==> src/rtl/pll_mon_if.sv <==
// Signal bundle between the PLL supervisor and its environment: PLL status in,
// system-ready and measurement results out.
`timescale 1ps/1ps
interface pll_mon_if;
  logic        locked;
  logic        panel_clock;
  logic        clear_lost;
  logic        ready;
  logic        freq_ok;
  logic        lock_lost;
  logic [15:0] edge_count;
  logic [1:0]  state;

  modport master (
    output locked, panel_clock, clear_lost,
    input  ready, freq_ok, lock_lost, edge_count, state
  );

  modport slave (
    input  locked, panel_clock, clear_lost,
    output ready, freq_ok, lock_lost, edge_count, state
  );
endinterface

==> src/rtl/pll_lock_monitor.sv <==
// PLL supervisor: qualifies the asynchronous lock flag, counts panel_clock edges
// over fixed windows, and gates system-ready on stable lock plus in-tolerance frequency.
`timescale 1ps/1ps
module pll_lock_monitor #(
  parameter int LOCK_STABLE_CYCLES = 1024,
  parameter int WINDOW_CYCLES      = 1250,
  parameter int EXP_EDGES          = 231,
  parameter int TOL                = 2
) (
  input  logic     clock,
  input  logic     reset_n,
  pll_mon_if.slave mon
);

  localparam int STAB_W = ($clog2(LOCK_STABLE_CYCLES) > 11) ? $clog2(LOCK_STABLE_CYCLES) : 11;
  localparam int WIN_W  = ($clog2(WINDOW_CYCLES) > 1) ? $clog2(WINDOW_CYCLES) : 1;
  localparam logic [STAB_W-1:0]  STAB_LAST = STAB_W'(LOCK_STABLE_CYCLES - 1);
  localparam logic [WIN_W-1:0]   WIN_LAST  = WIN_W'(WINDOW_CYCLES - 1);
  localparam logic signed [16:0] EXP_S     = 17'(EXP_EDGES);
  localparam logic signed [16:0] TOL_S     = 17'(TOL);

  typedef enum logic [1:0] {
    WAIT_LOCK = 2'd0,
    STABLE    = 2'd1,
    MEASURE   = 2'd2,
    RUN       = 2'd3
  } state_e;

  function automatic logic [15:0] sat_inc(input logic [15:0] a, input logic inc);
    logic [16:0] s;
    s = {1'b0, a} + {16'd0, inc};
    return s[16] ? 16'hFFFF : s[15:0];
  endfunction

  function automatic logic in_tol(input logic [15:0] cnt);
    logic signed [16:0] diff;
    diff = $signed({1'b0, cnt}) - EXP_S;
    return (diff <= TOL_S) && (diff >= -TOL_S);
  endfunction

  logic              lock_s1_q, lock_s2_q;
  logic              pan_s1_q, pan_s2_q, pan_s3_q;
  state_e            state_q, state_d;
  logic [STAB_W-1:0] stab_q, stab_d;
  logic [WIN_W-1:0]  win_q, win_d;
  logic [15:0]       edges_q, edges_d;
  logic [15:0]       ecount_q, ecount_d;
  logic              bad_q, bad_d;
  logic              ready_q, ready_d;
  logic              freq_ok_q, freq_ok_d;
  logic              lost_q, lost_d;

  logic              locked_s;
  logic              rise;
  logic [15:0]       fin_cnt;
  logic              good;

  assign locked_s = lock_s2_q;
  assign rise     = pan_s2_q & ~pan_s3_q;
  assign fin_cnt  = sat_inc(edges_q, rise);
  assign good     = in_tol(fin_cnt);

  always_ff @(posedge clock or negedge reset_n) begin
    if (!reset_n) begin
      lock_s1_q <= 1'b0;
      lock_s2_q <= 1'b0;
      pan_s1_q  <= 1'b0;
      pan_s2_q  <= 1'b0;
      pan_s3_q  <= 1'b0;
      state_q   <= WAIT_LOCK;
      stab_q    <= '0;
      win_q     <= '0;
      edges_q   <= '0;
      ecount_q  <= '0;
      bad_q     <= 1'b0;
      ready_q   <= 1'b0;
      freq_ok_q <= 1'b0;
      lost_q    <= 1'b0;
    end else begin
      lock_s1_q <= mon.locked;
      lock_s2_q <= lock_s1_q;
      pan_s1_q  <= mon.panel_clock;
      pan_s2_q  <= pan_s1_q;
      pan_s3_q  <= pan_s2_q;
      state_q   <= state_d;
      stab_q    <= stab_d;
      win_q     <= win_d;
      edges_q   <= edges_d;
      ecount_q  <= ecount_d;
      bad_q     <= bad_d;
      ready_q   <= ready_d;
      freq_ok_q <= freq_ok_d;
      lost_q    <= lost_d;
    end
  end

  always_comb begin
    state_d   = state_q;
    stab_d    = stab_q;
    win_d     = win_q;
    edges_d   = edges_q;
    ecount_d  = ecount_q;
    bad_d     = bad_q;
    ready_d   = ready_q;
    freq_ok_d = freq_ok_q;
    lost_d    = lost_q;

    if (mon.clear_lost) lost_d = 1'b0;

    unique case (state_q)
      WAIT_LOCK: begin
        stab_d  = '0;
        win_d   = '0;
        edges_d = '0;
        bad_d   = 1'b0;
        if (locked_s) state_d = STABLE;
      end
      STABLE: begin
        if (stab_q == STAB_LAST) begin
          state_d = MEASURE;
          stab_d  = '0;
          win_d   = '0;
          edges_d = '0;
        end else begin
          stab_d = stab_q + 1'b1;
        end
      end
      MEASURE, RUN: begin
        // Windows abut: the last cycle's rise is folded into the result and the
        // next window starts counting on the following cycle.
        if (win_q == WIN_LAST) begin
          win_d     = '0;
          edges_d   = '0;
          ecount_d  = fin_cnt;
          freq_ok_d = good;
          if (good) begin
            bad_d   = 1'b0;
            ready_d = 1'b1;
            state_d = RUN;
          end else if (state_q == RUN && bad_q) begin
            bad_d   = 1'b0;
            ready_d = 1'b0;
            state_d = MEASURE;
          end else if (state_q == RUN) begin
            bad_d = 1'b1;
          end
        end else begin
          win_d   = win_q + 1'b1;
          edges_d = fin_cnt;
        end
      end
      default: state_d = WAIT_LOCK;
    endcase

    // Lock loss overrides everything; edge_count deliberately keeps its last value.
    if (state_q != WAIT_LOCK && !locked_s) begin
      state_d   = WAIT_LOCK;
      ready_d   = 1'b0;
      freq_ok_d = 1'b0;
      stab_d    = '0;
      win_d     = '0;
      edges_d   = '0;
      bad_d     = 1'b0;
      if (state_q == RUN) lost_d = 1'b1;
    end
  end

  assign mon.ready      = ready_q;
  assign mon.freq_ok    = freq_ok_q;
  assign mon.lock_lost  = lost_q;
  assign mon.edge_count = ecount_q;
  assign mon.state      = state_q;

endmodule
==> src/flat_wrapper.sv <==
// flat-port wrapper written by rule: the top's interface ports become plain ports
module pll_lock_monitor_flat 
#(
  parameter int LOCK_STABLE_CYCLES = 1024,
  parameter int WINDOW_CYCLES      = 1250,
  parameter int EXP_EDGES          = 231,
  parameter int TOL                = 2
)
  (clock, reset_n, mon_locked, mon_panel_clock, mon_clear_lost, mon_ready, mon_freq_ok, mon_lock_lost, mon_edge_count, mon_state);
  pll_mon_if mon_i ();
  input  logic clock;
  input  logic reset_n;
  input wire logic [$bits(mon_i.locked)-1:0] mon_locked;
  input wire logic [$bits(mon_i.panel_clock)-1:0] mon_panel_clock;
  input wire logic [$bits(mon_i.clear_lost)-1:0] mon_clear_lost;
  output wire logic [$bits(mon_i.ready)-1:0] mon_ready;
  output wire logic [$bits(mon_i.freq_ok)-1:0] mon_freq_ok;
  output wire logic [$bits(mon_i.lock_lost)-1:0] mon_lock_lost;
  output wire logic [$bits(mon_i.edge_count)-1:0] mon_edge_count;
  output wire logic [$bits(mon_i.state)-1:0] mon_state;
  assign mon_i.locked = mon_locked;
  assign mon_i.panel_clock = mon_panel_clock;
  assign mon_i.clear_lost = mon_clear_lost;
  assign mon_ready = mon_i.ready;
  assign mon_freq_ok = mon_i.freq_ok;
  assign mon_lock_lost = mon_i.lock_lost;
  assign mon_edge_count = mon_i.edge_count;
  assign mon_state = mon_i.state;
  pll_lock_monitor #(.LOCK_STABLE_CYCLES(LOCK_STABLE_CYCLES), .WINDOW_CYCLES(WINDOW_CYCLES), .EXP_EDGES(EXP_EDGES), .TOL(TOL)) u_core (.clock(clock), .reset_n(reset_n), .mon(mon_i));
endmodule
==> config.mk <==
export PLATFORM = ihp-sg13g2
export DESIGN_NAME = pll_lock_monitor_flat
export DESIGN_NICKNAME = d
export VERILOG_FILES = /design/src/rtl/pll_mon_if.sv /design/src/rtl/pll_lock_monitor.sv /design/src/flat_wrapper.sv
export SDC_FILE = /design/constraint.sdc
export NUM_CORES = 1
export LEC_CHECK = 0
export BUFFER_PORTS_ARGS = -buffer_cell sg13g2_buf_4
export CAP_MARGIN = 20
export CORE_ASPECT_RATIO = 0.6
export CORE_MARGIN = 20
export CORE_UTILIZATION = 45
export DETAILED_ROUTE_END_ITERATION = 8
export RECOVER_POWER = 50
export SLEW_MARGIN = 20
export SYNTH_ARGS = -nofsm -noshare
export SYNTH_HDL_FRONTEND = slang
export SYNTH_SLANG_ARGS = --single-unit
export TNS_END_PERCENT = 50
==> constraint.sdc <==
create_clock -name clock -period 1.82 [get_ports clock]
set_input_delay 0.182 -clock clock [delete_from_list [all_inputs] [get_ports clock]]
set_output_delay 0.182 -clock clock [all_outputs]
set_load 0.03 [all_outputs]
==> flow_summary.json <==
{
  "wl_per_cell_um": 24.4,
  "min_from": "mon_clear_lost",
  "ios": 26,
  "syn_area_um2": 6530,
  "drt-total-wl_mm": 12.4,
  "hold_viol": 0,
  "synth_comb_area_leader": "simple AND/OR/NAND/NOR gates",
  "p_per_area_nw_per_um2": 497,
  "dp_slack_ns": 0.150,
  "yosys.area_share.simple_pct": 23.3,
  "setup_viol": 0,
  "post-route-period-util_pct": 84.2,
  "synth.area.mux_share_pct": 1.95,
  "cp_max_fo": 8,
  "htree_levels": 4,
  "portBuffers": 25,
  "ant_nets": 0,
  "final_net_count": 503,
  "drt_iter0_drc": 162,
  "status": "finished with violations",
  "antenna_cells": 0,
  "clkLatencyLatePin_ns": 0.30,
  "slew_headroom_pct": 83.1,
  "rows": 23,
  "grt_pass1_vias": 3454,
  "violations": "fanout limit",
  "place_hpwl_mm": 9.49,
  "nWellTaps": 0,
  "antenna_found_initial": 0,
  "grt_overflow_total": 0,
  "clock_sinks": 65,
  "start_util_pct": 48.4,
  "path_clk_slew_ns": 0.03,
  "vias": 3247,
  "hold_path_class": "input pin to register",
  "clockRootBuffer": "buf_8",
  "worstSetupStartpointType": "register",
  "hold-path-endpoint": "u_core.mon.lock_lost",
  "grt_usage_pct": 6.79,
  "drcViolationCount": 0,
  "required_ns": 1.99,
  "period_needed_ns": 1.53,
  "rr_worst_depth": 7,
  "fin_skew_ns": 0.00735,
  "critPathArrivalTime_ns": 1.70,
  "synth_nets": 438,
  "yosys_warnings": 1,
  "synth.avg_cell_area_um2": 15.1,
  "r2r-start": "u_core.win_q[6]",
  "p_leak_nw": 398,
  "clk_path_buf_depth": 2,
  "final_cell_mix": "65 x dfrbpq_1, 55 x o21ai_1, 54 x inv_1, 51 x buf_1, 44 x a21oi_1",
  "setup_tns_ns": 0,
  "stdcell_area_um2": 7820,
  "die_area_um2": 26100,
  "crit_type": "register to register",
  "netlist_instances": 433,
  "worst_slew_pin_slew_ns": 0.423,
  "drive_gt1_share_pct": 7.83,
  "grt_max_degree": 17,
  "timing.rr.end": "u_core.mon.edge_count[1]",
  "layout_commonest_cell": "dfrbpq_1",
  "tritoncts": "done",
  "die_h_um": 133,
  "ys_types": 31,
  "dpl_cell_area_um2": 6990,
  "synth-seq-cells": 65,
  "core_um2": 13500,
  "drv_fanout": 1,
  "synthXorXnorAreaFrac_pct": 0.445,
  "numCtsBuffers": 17,
  "grt_pass1_wl_mm": 20.4,
  "report.final.slew_viol_count": 0,
  "first_pass_iters": 4,
  "place_congestion": 0.511,
  "fin_ws_ns": 0.287,
  "synth_seq_area_share_pct": 48.8,
  "ir_drop_uv": 36600,
  "area_growth_pct": 19.8,
  "fmax_mhz": 652,
  "cap_violations": 0,
  "end_kind": "register",
  "fin_util_pct": 58.0,
  "via_per_inst": 6.35,
  "synth_compound_area_share_pct": 18.5,
  "fin_hold_ws_ns": 0.0846,
  "rsz0062_at_grt": "no",
  "whs_path_depth": 3,
  "reg2reg_slack_ns": 0.29,
  "die_x_um": 195
}
-- metal layers --
layer | global-route usage (%) | vias up | routed length (µm) | share of wire (%)
Metal1 | - | 1712 | - | -
Metal3 | 13.0 | 45 | 6620 | 53
Metal2 | 14.2 | 1484 | 5640 | 45
Metal5 | 0 | - | 58 | 0.47
Metal4 | 0 | 6 | 126 | 1.0
-- metrics by stage --
step	power, mW	instances
3_5_place_dp	2.02	477
3_3_place_gp	2.02	477
4_1_cts	3.92	511
2_1_floorplan	1.98	433
5_1_grt	3.99	511
6_report	3.89	511
-- worst max path at each step --
stage | from | end | slack, ns | cells past startpoint
6_report | u_core.win_q[6] | u_core.mon.edge_count[1] | 0.29 | 7
5_1_grt | u_core.win_q[6] | u_core.mon.edge_count[2] | 0.18 | 7
4_1_cts | u_core.win_q[0] | u_core.mon.edge_count[1] | 0.15 | 7
3_5_place_dp | u_core.win_q[0] | u_core.mon.edge_count[1] | 0.15 | 7
3_3_place_gp | u_core.win_q[0] | u_core.mon.edge_count[15] | 0.34 | 7
2_1_floorplan | u_core.edges_q[3] | u_core.edges_q[8] | 0.52 | 7
-- what timing repair did --
| item | CTS | global route |
|---|---|---|
| resized for setup | 0 | 1 |
| hold buffers | 2 | 0 |
| endpoints found under the hold margin | 2 | 0 |
| setup buffers | 0 | 0 |
| endpoints found under the setup margin | 0 | 1 |
-- cell usage after synthesis (all sizes together) --
library cell / instances / area share [%]
dfrbpq: 65 / 49
nor4: 15 / 2.5
nand3b: 4 / 0.78
xnor2: 1 / 0.22
and3: 4 / 0.78
or4: 3 / 0.67
or2: 7 / 1.0
or3: 4 / 0.81
a21oi: 44 / 6.1
nor2: 42 / 4.7
mux2: 7 / 1.9
o21ai: 55 / 7.6
xor2: 1 / 0.22
nand2: 21 / 2.3
a22oi: 13 / 2.2
and2: 9 / 1.3
nand2b: 4 / 0.56
nand4: 12 / 2.0
a21o: 10 / 1.9
nor3: 21 / 3.0
nor2b: 6 / 0.83
a221oi: 3 / 0.67
nand3: 15 / 2.1
buf: 28 / 3.8
inv: 39 / 3.3
-- sequential cells by signal, summed over array words and instances (netlist names), 2 cells and up --
register               count
u_core.edges_q            16
u_core.mon.edge_count     16
u_core.mon.state           2
u_core.win_q              11
u_core.stab_q             11
-- report_power, final --
part	internal, mW	total, mW	switching (mW)
sequential	1.94	1.94	0.00513
combinational	0.0199	0.0633	0.0434
clock	1.34	1.88	0.546
total	3.30	3.89	0.594
-- cell families (layout without fill, tap and decap cells) --
group / count (synthesis) / count (layout)
AOI/OAI and AO/OA: 125 / 125
buffers and inverters: 67 / 145
muxes: 7 / 7
and+or+nand+nor: 167 / 167
xor gates and xnor gates: 2 / 2
DFF: 65 / 65
-- critical path, cell delays in order (launching register included) --
cell and delay, ns:
dfrbpq_1 0.24, nand2_1 0.11, nor4_1 0.34, nand3_1 0.17, buf_1 0.15, buf_1 0.17
nor4_1 0.19, a21oi_1 0.05
-- area by class of cell --
| cell class | count | area [µm²] |
|---|---|---|
| sequential | 65 | 3180 |
| fill | 731 | 5660 |
| timing repair buffer | 74 | 697 |
| inverter | 39 | 212 |
| clock buffer | 17 | 749 |
| clock inverter | 15 | 81.6 |
| multi-input combinational | 301 | 2900 |
(Power assumes the default switching activity.)
